--- src/rtl/mul_hilo_unit.sv ---
// HI/LO product register unit: hands operands to an external combinational
// multiplier, waits a fixed number of cycles for it to settle, then captures the product.
module mul_hilo_unit #(
  parameter int unsigned SETTLE_CYCLES = 2
) (
  input  logic        clock,
  input  logic        clear,
  input  logic        start,
  input  logic [31:0] a_in,
  input  logic [31:0] b_in,
  output logic [31:0] mul_a,
  output logic [31:0] mul_b,
  input  logic [63:0] prod_in,
  input  logic        hi_wr,
  input  logic        lo_wr,
  input  logic [31:0] wr_data,
  output logic [31:0] hi_out,
  output logic [31:0] lo_out,
  output logic        busy,
  output logic        done
);

  typedef enum logic [1:0] {
    IDLE    = 2'd0,
    SETTLE  = 2'd1,
    CAPTURE = 2'd2,
    DONE    = 2'd3
  } state_t;

  localparam logic [3:0] CNT_LAST = 4'(SETTLE_CYCLES - 1);

  state_t     state;
  state_t     state_next;
  logic [3:0] cnt;
  logic       accept;
  logic       wr_window;

  assign accept    = (state == IDLE) && start;
  // Direct loads are only allowed while no product is in flight.
  assign wr_window = (state == IDLE) || (state == DONE);

  // NOTE: sequential state uses <= so every register samples pre-edge values.
  always_ff @(posedge clock) begin
    if (clear) state <= IDLE;
    else       state <= state_next;
  end

  // NOTE: the default assignment up front keeps this block free of latches.
  always_comb begin
    state_next = state;
    case (state)
      IDLE:    if (start) state_next = SETTLE;
      SETTLE:  if (cnt == CNT_LAST) state_next = CAPTURE;
      CAPTURE: state_next = DONE;
      DONE:    state_next = IDLE;
      default: state_next = IDLE;
    endcase
  end

  always_comb begin
    busy = (state != IDLE);
    done = (state == DONE);
  end

  always_ff @(posedge clock) begin
    if (clear) begin
      cnt   <= '0;
      mul_a <= '0;
      mul_b <= '0;
    end else if (accept) begin
      cnt   <= '0;
      mul_a <= a_in;
      mul_b <= b_in;
    end else if (state == SETTLE) begin
      cnt <= cnt + 4'd1;
    end
  end

  // Capture wins over a direct load; the two never coincide because writes
  // are masked outside IDLE/DONE.
  always_ff @(posedge clock) begin
    if (clear) begin
      hi_out <= '0;
      lo_out <= '0;
    end else if (state == CAPTURE) begin
      hi_out <= prod_in[63:32];
      lo_out <= prod_in[31:0];
    end else if (wr_window) begin
      if (hi_wr) hi_out <= wr_data;
      if (lo_wr) lo_out <= wr_data;
    end
  end

endmodule

--- config.mk ---
export PLATFORM = ihp-sg13g2
export DESIGN_NAME = mul_hilo_unit
export DESIGN_NICKNAME = d
export VERILOG_FILES = /design/src/rtl/mul_hilo_unit.sv
export SDC_FILE = /design/constraint.sdc
export NUM_CORES = 1
export LEC_CHECK = 0
export ABC_AREA = 1
export BUFFER_PORTS_ARGS = -buffer_cell sg13g2_buf_2
export CELL_PAD_IN_SITES_DETAIL_PLACEMENT = 1
export CELL_PAD_IN_SITES_GLOBAL_PLACEMENT = 1
export CORE_ASPECT_RATIO = 0.8
export CORE_MARGIN = 22
export CORE_UTILIZATION = 41
export CTS_CLUSTER_SIZE = 8
export DETAILED_ROUTE_END_ITERATION = 12
export PLACE_DENSITY = 0.85
export SYNTH_ARGS = -nofsm -noshare
export SYNTH_HDL_FRONTEND = slang
export SYNTH_SLANG_ARGS = --single-unit
--- constraint.sdc ---
create_clock -name clock -period 1.5 [get_ports clock]
set_clock_uncertainty 0.05 [all_clocks]
set_input_delay 0.3 -clock clock [delete_from_list [all_inputs] [get_ports clock]]
set_output_delay 0.3 -clock clock [all_outputs]
set_load 0.05 [all_outputs]
; ---- After elaboration in Yosys (flattened, before gate mapping)
; Cells that the tools add are included.
[totals]
elab_cells = 33
input_bits = 165
regBits = 134
[op_classes]
addsub = 1
reduce_logical = 11
n_mux = 9
eq_ne = 6
[op_table]
columns = cell, count
row1 = 2-to-1 mux 32 bit, 6
row2 = one-hot mux 2 bit (4 select lines), 1
row3 = nonzero test 2 bit, 4
row4 = AND reduction 2 bit, 3
row5 = "adder 4 x 1 -> 4 bit, second input constant", 1
row6 = "equality test 2 bit, second input constant", 2
row7 = "equality test 4 x 1 -> 1 bit, second input constant", 1
row8 = 2-to-1 mux 2 bit, 2
row9 = "inequality test 2 bit, second input constant", 2
row10 = "equality test 2 x 1 -> 1 bit, second input constant", 1
row11 = logical NOT 2 bit, 1
row12 = OR reduction 2 bit, 1
row13 = logical AND 1 bit, 1
row14 = logical OR 1 bit, 1

; ---- Logic depth before layout (Yosys ltp)
; Gate-level depths: netlist of the first run.
[depth]
depth_word = 4
depth_mapped = 8

; ---- Worst setup path before layout of the first run
; No wires, ideal clock.
[synth_path]
path_type = register to register
start = register state[1]
end = register lo_out[10]
synth_period_minus_slack_ps = 974
slack_ps = 526
arrival_time_ps = 804
n_path_buf = 2
setup_ps = 119
path_stages_with_launch = 8
path_cell_list = dfrbpq_1 nand2_2 buf_4 a21oi_2 inv_4 buf_8 nor2_2 nor2_1
[synth_via]
elab_chain_cells = 4
elab_cells_between_ends = 8
classes_between = eq/ne (2) / mux (1) / reduce/logical (5)
[synth_rtl]
columns = item, line
row1 = start: declaration, 32  ; state_t state;
row2 = start signal: assignment, 45  ; else state <= state_next;
row3 = equality test 2 bit / logical NOT 2 bit (equally long branches), 40  ; assign wr_window = (state == IDLE) || (state == DONE);
row4 = logical OR 1 bit, 40
row5 = nonzero test 2 bit (no source line), -
row6 = AND reduction 2 bit (no source line), -
row7 = end signal: assignment, 87  ; lo_out <= prod_in[31:0];
row8 = end signal: assignment, 90  ; if (lo_wr) lo_out <= wr_data;
row9 = end: declaration, 18  ; output logic [31:0] lo_out,
; Parallel ways exist; a longest one is shown, timed or not.
; A chain may end at the register's enable or synchronous reset.

==> results of run 1 <==
## kinds of logic (layout without fill, tap and decap cells)
logic type,count (synthesis),after routing,share of synthesized area [%]
AO/OA/AOI/OAI,261,261,19.8
buffers and inverters,192,575,11.9
flip-flops,134,134,54.8
other,1,134,0.0605
AND/OR/NAND/NOR,188,188,13.4
## repair_timing
| action | 4_1_cts | 5_1_grt |
|---|---|---|
| setup buffers | 0 | 1 |
| resized for setup | 0 | 1 |
| hold buffers | 0 | 1 |
| endpoints found under the setup margin | 0 | 1 |
| hold endpoints to repair | 0 | 2 |
## final cells by class
| cell class | count | area [um^2] | share of cell area, % |
|---|---|---|---|
| clock buffer | 49 | 1500 | 8.72 |
| clock inverter | 6 | 32.7 | 0.189 |
| inverter | 141 | 784 | 4.55 |
| multi-input combinational | 449 | 3990 | 23.1 |
| sequential | 134 | 6560 | 38.1 |
| tie | 134 | 973 | 5.64 |
| timing repair buffer | 379 | 3400 | 19.7 |
## flip-flops by register name (all words and copies together), names as in the netlist
signal / count
cnt: 4
hi_out: 32
lo_out: 32
mul_a: 32
mul_b: 32
state: 2
## synthesized netlist by cell type, drive strengths merged
| cell | number | area, um^2 |
|---|---|---|
| nor2b | 2 | 18.1 |
| o21ai | 193 | 1750 |
| nor4 | 1 | 10.9 |
| nor2 | 137 | 1220 |
| buf | 51 | 646 |
| nor3 | 4 | 36.3 |
| nand2 | 43 | 319 |
| tiehi | 1 | 7.26 |
| inv | 141 | 784 |
| dfrbpq | 134 | 6560 |
| nand3 | 1 | 9.07 |
| a21oi | 68 | 628 |
## worst register-to-register path, stage by stage (launching register included)
cell,delay (ns)
dfrbpq_1,0.22
inv_4,0.05
nand2_2,0.07
buf_2,0.14
buf_1,0.16
buf_1,0.18
nand2_1,0.11
o21ai_1,0.08
nor2_2,0.05
nor2_1,0.09
## report_power, final
| part | switching [W] | internal (W) |
|---|---|---|
| clock | 0.00135 | 0.00317 |
| combinational | 0.00166 | 0.000671 |
| sequential | 0.000163 | 0.00541 |
## metal layers
layer,GRT usage [%],wire length [um]
Metal3,16.5,16400
Metal2,26.7,20000
Metal4,0.161,1130
Metal5,0,0
## through the flow
stage / util (%) / cell area, um^2 / total power, W
finish: 59.7 / 17200 / 0.0124
global route: 59.7 / 17200 / 0.0129
CTS: 59.6 / 17200 / 0.0125
detailed placement: 54.3 / 15700 / 0.00790
global placement: 54.3 / 15700 / 0.00784
floorplan: - / 13000 / 0.00715
## path summary, 6_finish.rpt
| path | start | endpoint | slack [ns] | depth (start not counted) |
|---|---|---|---|---|
| hold reg to reg | mul_a[21] | mul_a[21] | 0.23 | 2 |
| setup reg to reg | state[0] | hi_out[9] | 0.19 | 9 |
| hold / removal | a_in[30] | mul_a[30] | 0.08 | 3 |
| setup / recovery | clear | mul_b[11] | 0.18 | 7 |
==> flow_metrics.tcl, run 1 <==
set metrics [dict create \
    diodes 0 \
    numClockSinks 134 \
    dr.pass1.iters 4 \
    drv_slew 0 \
    nWellTaps 0 \
    hold_class "in2reg" \
    worstPathRequired_ns 1.69 \
    grt_setup_unrepaired "no" \
    ys_seq_area_share_pct 54.8 \
    slew_headroom_pct 90.5 \
    peakVddDrop_uv 12200 \
    crit_top_cell "buf_1" \
    drv_fanout 1 \
    pre_cts_slack_ns 0.196 \
    final_nets 1453 \
    antenna_found_initial 0 \
    initial_core_util_pct 41.5 \
    outcome "complete, but fails checks" \
    setup_violations 0 \
    pin_count 295 \
    grt_pass1_wl_um 53900 \
    clock_latency_ns 0.38 \
    core_area_um2 28900 \
    root_buffer "buf_8" \
    final_cell_mix "buf_2, o21ai_1, inv_1, dfrbpq_1, tiehi" \
    whs_ns 0.0840 \
    grt_usage_pct 10.5 \
    grt_max_degree 17 \
    num-fill-cells 2057 \
    cp.buffers_inverters 5 \
    routed_via_density 5.15 \
    min_period_over_period_pct 88.0 \
    avgRoutedWirePerCell_um 29.0 \
    first_iter_violations 310 \
    drv_cap 0 \
    hold_violations 0 \
    critPathSlowestCell "dlygate4sd3_1" \
    cts_made_buffers 49 \
    clockBufferDepth 3 \
    synth_cells 776 \
    gr-total-overflow 0 \
    synthToLayoutAreaGrowth_pct 43.8 \
    die-area_um2 46300 \
    cp-start-kind "input port" \
    wirelength_um 37500 \
    fmax_mhz 757 \
    cellLeakagePower_nw 700 \
    power.density_nw_per_um2 721 \
    worstMarginPinSlew_ns 0.239 \
    violations "max-fanout violations" \
    die_x_um 235 \
    num_rows 40 \
    end_kind "flop" \
    htree_levels 5 \
    cp_top_family "buffers and inverters" \
    synthDistinctLibCells 19 \
    drive_gt1_share_pct 33.1 \
    die_y_um 197 \
    vias 6651 \
    synth-seq-cells 134 \
    cp.arrival_ns 1.51 \
    layout_commonest_cell "buf_2" \
    port_buffers 294 \
    finalSetupTns_ns 0 \
    slowest_delay_ns 0.37 \
    setup_ws_ns 0.180 \
    instances_no_fill 1292 \
    worstPathCellList "dlygate4sd3_1 -> buf_2 -> inv_1 -> buf_1 -> buf_1 -> o21ai_1 -> a21oi_1" \
    clk_pin_slew_ns 0.02 \
    cts_tree "done" \
    post-route-min-period_ns 1.32 \
    globalplace.congestion 0.611 \
    yosys_warnings 1 \
    dp_hpwl_um 29300 \
    ant_nets 0 \
    syn_area_per_cell_um2 15.5 \
    syn_area_um2 12000 \
    crit_fanout 8 \
    critPathKind "in2reg" \
    grt_pass1_vias 7014 \
    dpl.cell_count 1235 \
    drc_errors 0 \
]
Power figures use the tool's default switching activity.
==> inputs of run 2 (changes only) <==
--- a/config.mk
+++ b/config.mk
@@ -11,3 +11,3 @@
 export CELL_PAD_IN_SITES_GLOBAL_PLACEMENT = 1
-export CORE_ASPECT_RATIO = 0.8
+export CORE_ASPECT_RATIO = 0.7
 export CORE_MARGIN = 22
@@ -17,2 +17,3 @@
 export PLACE_DENSITY = 0.85
+export RECOVER_POWER = 25
 export SYNTH_ARGS = -nofsm -noshare
--- a/constraint.sdc
+++ b/constraint.sdc
@@ -4,2 +4,2 @@
 set_output_delay 0.3 -clock clock [all_outputs]
-set_load 0.05 [all_outputs]
+set_load 0.01 [all_outputs]
==> flow_metrics.tcl, run 2 (synthesis gave the netlist of run 1 again) <==
set metrics [dict create \
    pre_cts_slack_ns 0.194 \
    drive_gt1_share_pct 27.9 \
    ant_nets 0 \
    first_iter_violations 308 \
    utilization_pct 60.0 \
    whs_ns 0.0319 \
    pin_count 295 \
    cellLeakagePower_nw 685 \
    cp.arrival_ns 1.54 \
    drv_slew 0 \
    worstPathRequired_ns 1.68 \
    antenna_found_initial 0 \
    ctsResizeCount 0 \
    p_switching_w 0.00246 \
    outcome "complete, but fails checks" \
    violations "max-fanout violations" \
    power_frac_clock_pct 38.4 \
    p_seq_share_pct 47.7 \
    synthToLayoutAreaGrowth_pct 42.8 \
    die_y_um 187 \
    setup_ws_ns 0.140 \
    rr_endpoint "hi_out[8]" \
    layout_commonest_cell "buf_2" \
    htree_levels 5 \
    cp-start-kind "flop" \
    nWellTaps 0 \
    power.density_nw_per_um2 681 \
    p_sw_share_pct 21.1 \
    wirelength_um 34800 \
    end_kind "flop" \
    cts_made_buffers 49 \
    crit_fanout 8 \
    routed_via_density 4.96 \
    slew_headroom_pct 88.5 \
    grt_pass1_wl_um 51300 \
    core_area_um2 28500 \
    final_cell_mix "buf_2, o21ai_1, inv_1, buf_1" \
    post-route-min-period_ns 1.36 \
    die-area_um2 46500 \
    drv_fanout 1 \
    initial_core_util_pct 42.0 \
    die_x_um 248 \
    cts_setup_buffers 0 \
    numClockSinks 134 \
    fmax_mhz 735 \
    grt_max_degree 17 \
    power_frac_comb_pct 13.9 \
    root_buffer "buf_8" \
    hold_class "in2reg" \
    drc_errors 0 \
    critPathKind "reg2reg" \
    diodes 0 \
    setup.worst_path.end "hi_out[8]" \
    finalSetupTns_ns 0 \
    dr.pass1.iters 5 \
    critPathLaunch "state[0]" \
    num_rows 37 \
    gr-total-overflow 0 \
    setup_violations 0 \
    clk_pin_slew_ns 0.02 \
    grt_pass1_vias 6880 \
    internal_power_w 0.00920 \
    ff2ff_path_depth 9 \
    grt_setup_unrepaired "no" \
    cts_tree "done" \
    vias 6424 \
    cts_hold_buf 0 \
    clock_latency_ns 0.36 \
    grt_usage_pct 9.86 \
    reg2reg_slack_ns 0.14 \
    globalplace.congestion 0.569 \
    peakVddDrop_uv 16800 \
    avgRoutedWirePerCell_um 26.9 \
    worstMarginPinSlew_ns 0.288 \
    final_area_um2 17100 \
    port_buffers 294 \
    hold_violations 0 \
    worst_r2r_startpoint "state[0]" \
    min_period_over_period_pct 90.6 \
    postPlaceCellArea_um2 15700 \
    clockBufferDepth 3 \
    drv_cap 0 \
    final_nets 1455 \
    dp_hpwl_um 29400 \
]
run 2: cell types whose count changed in the layout (fill, tap and decap cells not counted):
cell / delta
buf_8: +1
buf_2: -64
nor2_1: +1
buf_4: -3
dlygate4sd3_1: -1
nor2_2: -1
buf_1: +69
run 2: through the flow:
step	power, W	instances
after floorplan	0.00652	909
after global placement	0.00722	1239
after detailed placement	0.00728	1239
after CTS	0.0118	1294
after global routing	0.0121	1294
final	0.0117	1294
run 2: worst min path at each step:
| stage | from | depth (start not counted) | to |
|---|---|---|---|
| global route | clear | 2 | state[0] |
| finish | clear | 2 | state[0] |
| detailed placement | mul_b[16] | 2 | mul_b[16] |
| global placement | mul_b[3] | 2 | mul_b[3] |
| floorplan | mul_a[10] | 2 | mul_a[10] |
| CTS | clear | 2 | state[0] |
run 2: final cells by class:
cell class	count	area [um^2]
Sequential cell	134	6560
Tie cell	134	973
Inverter	141	784
Clock buffer	49	1500
Timing Repair Buffer	381	3280
Multi-Input combinational cell	449	3980
Clock inverter	6	32.7
Fill cell	2051	11400
run 2: power groups by stage:
stage / combinational, W / sequential [W] / clock, W
floorplan: 0.000857 / 0.00566 / 0
global placement: 0.00163 / 0.00559 / 0
detailed placement: 0.00168 / 0.00561 / 0
CTS: 0.00169 / 0.00557 / 0.00452
global route: 0.00182 / 0.00560 / 0.00470
finish: 0.00162 / 0.00557 / 0.00447
run 2: critical path, stage by stage (launching register included):
cell      delay [ns]
dfrbpq_1        0.22
inv_4           0.05
nand2_2         0.05
buf_1           0.14
buf_1           0.15
buf_1           0.20
nand2_1         0.15
o21ai_1         0.10
nor2_2          0.06
nor2_1          0.07
run 2: layer usage:
| layer | wire length (um) | share of wire [%] | up-vias | GRT usage [%] |
|---|---|---|---|---|
| Metal3 | 13200 | 38 | 69 | 13.5 |
| Metal1 | - | - | 3455 | - |
| Metal5 | 0 | 0 | - | 0 |
| Metal4 | 536 | 1.5 | 0 | 0.0777 |
| Metal2 | 21200 | 61 | 2900 | 27.7 |
==> inputs of run 3 (changes only) <==
Settings changed: BUFFER_PORTS_ARGS -buffer_cell sg13g2_buf_2 to -buffer_cell sg13g2_buf_4.
==> flow_metrics.tcl, run 3 (synthesis gave the netlist of run 1 again) <==
set metrics [dict create \
    outcome "complete, but fails checks" \
    violations "max-fanout violations" \
    layout_commonest_cell "buf_4" \
    clk_pin_slew_ns 0.03 \
    post-route-min-period_ns 1.36 \
    drc_errors 0 \
    clockBufferDepth 3 \
    antenna_found_initial 0 \
    cts_setup_buffers 0 \
    grt_max_degree 17 \
    cellLeakagePower_nw 629 \
    power.density_nw_per_um2 643 \
    multi_input_area_um2 3980 \
    ff_latch_area_um2 6560 \
    cts_tree "done" \
    critPathKind "reg2reg" \
    initial_core_util_pct 42.0 \
    finalPower_w 0.0119 \
    root_buffer "buf_8" \
    gr-total-overflow 0 \
    grtUsagemetal2_pct 29.0 \
    clock_latency_ns 0.36 \
    final_cell_mix "buf_4, o21ai_1, inv_1, dfrbpq_1, tiehi" \
    cts_hold_buf 0 \
    grt_setup_unrepaired "no" \
    drv_cap 0 \
    crit_fanout 8 \
    core_area_um2 28500 \
    min_period_over_period_pct 90.4 \
    cp.arrival_ns 1.55 \
    pin_count 295 \
    die_y_um 187 \
    dp_hpwl_um 30300 \
    drv_slew 0 \
    vias 6563 \
    ctsResizeCount 0 \
    die_x_um 248 \
    reg2reg_slack_ns 0.14 \
    metal3_usage_pct 14.5 \
    port_buffers 294 \
    grt_usage_pct 10.4 \
    die-area_um2 46500 \
    busiest_layer "Metal2" \
    numClockSinks 134 \
    diodes 0 \
    dr.pass1.iters 5 \
    ant_nets 0 \
    hold_class "in2reg" \
    utilization_pct 65.1 \
    htree_levels 5 \
    num-fill-cells 1958 \
    worstMarginPinSlew_ns 0.276 \
    wirelength_um 36700 \
    end_kind "flop" \
    drive_gt1_share_pct 28.5 \
    routed_via_density 5.06 \
    globalplace.congestion 0.567 \
    final_nets 1457 \
    worstPathRequired_ns 1.69 \
    grt_pass1_vias 7129 \
    hold_violations 0 \
    finalSetupTns_ns 0 \
    fmax_mhz 738 \
    peakVddDrop_uv 11600 \
    nWellTaps 0 \
    avgRoutedWirePerCell_um 28.3 \
    grt_pass1_wl_um 53800 \
    setup_violations 0 \
    cts_made_buffers 49 \
    use_metal4_pct 0 \
    cp-start-kind "flop" \
    first_iter_violations 347 \
    slew_headroom_pct 89.0 \
    synthToLayoutAreaGrowth_pct 54.8 \
    num_rows 37 \
    drv_fanout 1 \
]
## run 3: cell types whose count changed in the layout (fill, tap and decap cells not counted), sizes merged
cell and change:
dlygate4sd2 +15, buf -13
## run 3: worst max-delay path, cell delays in order (launching register included)
cell      delay, ns
dfrbpq_1       0.22
inv_4          0.05
nor2_1         0.23
a21oi_2        0.18
buf_2          0.15
buf_1          0.15
o21ai_1        0.15
nor2_1         0.05
## run 3: cell type report
class	instances	area share, %
Sequential cell	134	35.4
Timing Repair Buffer	383	25.4
Multi-Input combinational cell	449	21.4
Clock buffer	49	8.10
Tie cell	134	5.24
Inverter	141	4.22
Clock inverter	6	0.176
## run 3: where the power goes
group	internal, W	switching, W
logic	0.000844	0.00101
clock network	0.00317	0.00133
registers	0.00541	0.000161
## run 3: metrics by stage
step / hold slack, ns / cell area (um^2) / worst slack (ns) / std cells
2_1_floorplan: 0.241 / 13000 / 0.527 / 909
3_5_place_dp: 0.231 / 17400 / 0.211 / 1241
3_3_place_gp: 0.228 / 17400 / 0.244 / 1241
5_1_grt: 0.0141 / 18600 / 0.0453 / 1296
4_1_cts: 0.0140 / 18900 / 0.146 / 1296
6_report: 0.0289 / 18600 / 0.144 / 1296
## run 3: per-layer routing
layer   part of all wire (%)  wire length [um]
Metal4                   2.1               784
Metal3                    38             13900
Metal2                    60             22000
Metal5                 0.035                13
## run 3: path summary, 6_finish.rpt
| kind | startpoint | end | cells after the start |
|---|---|---|---|
| worst max-delay path | state[0] | lo_out[28] | 7 |
| worst min-delay path | clear | state[0] | 2 |
| worst max register to register | state[0] | lo_out[28] | 7 |
| worst min register to register | mul_b[24] | mul_b[24] | 2 |
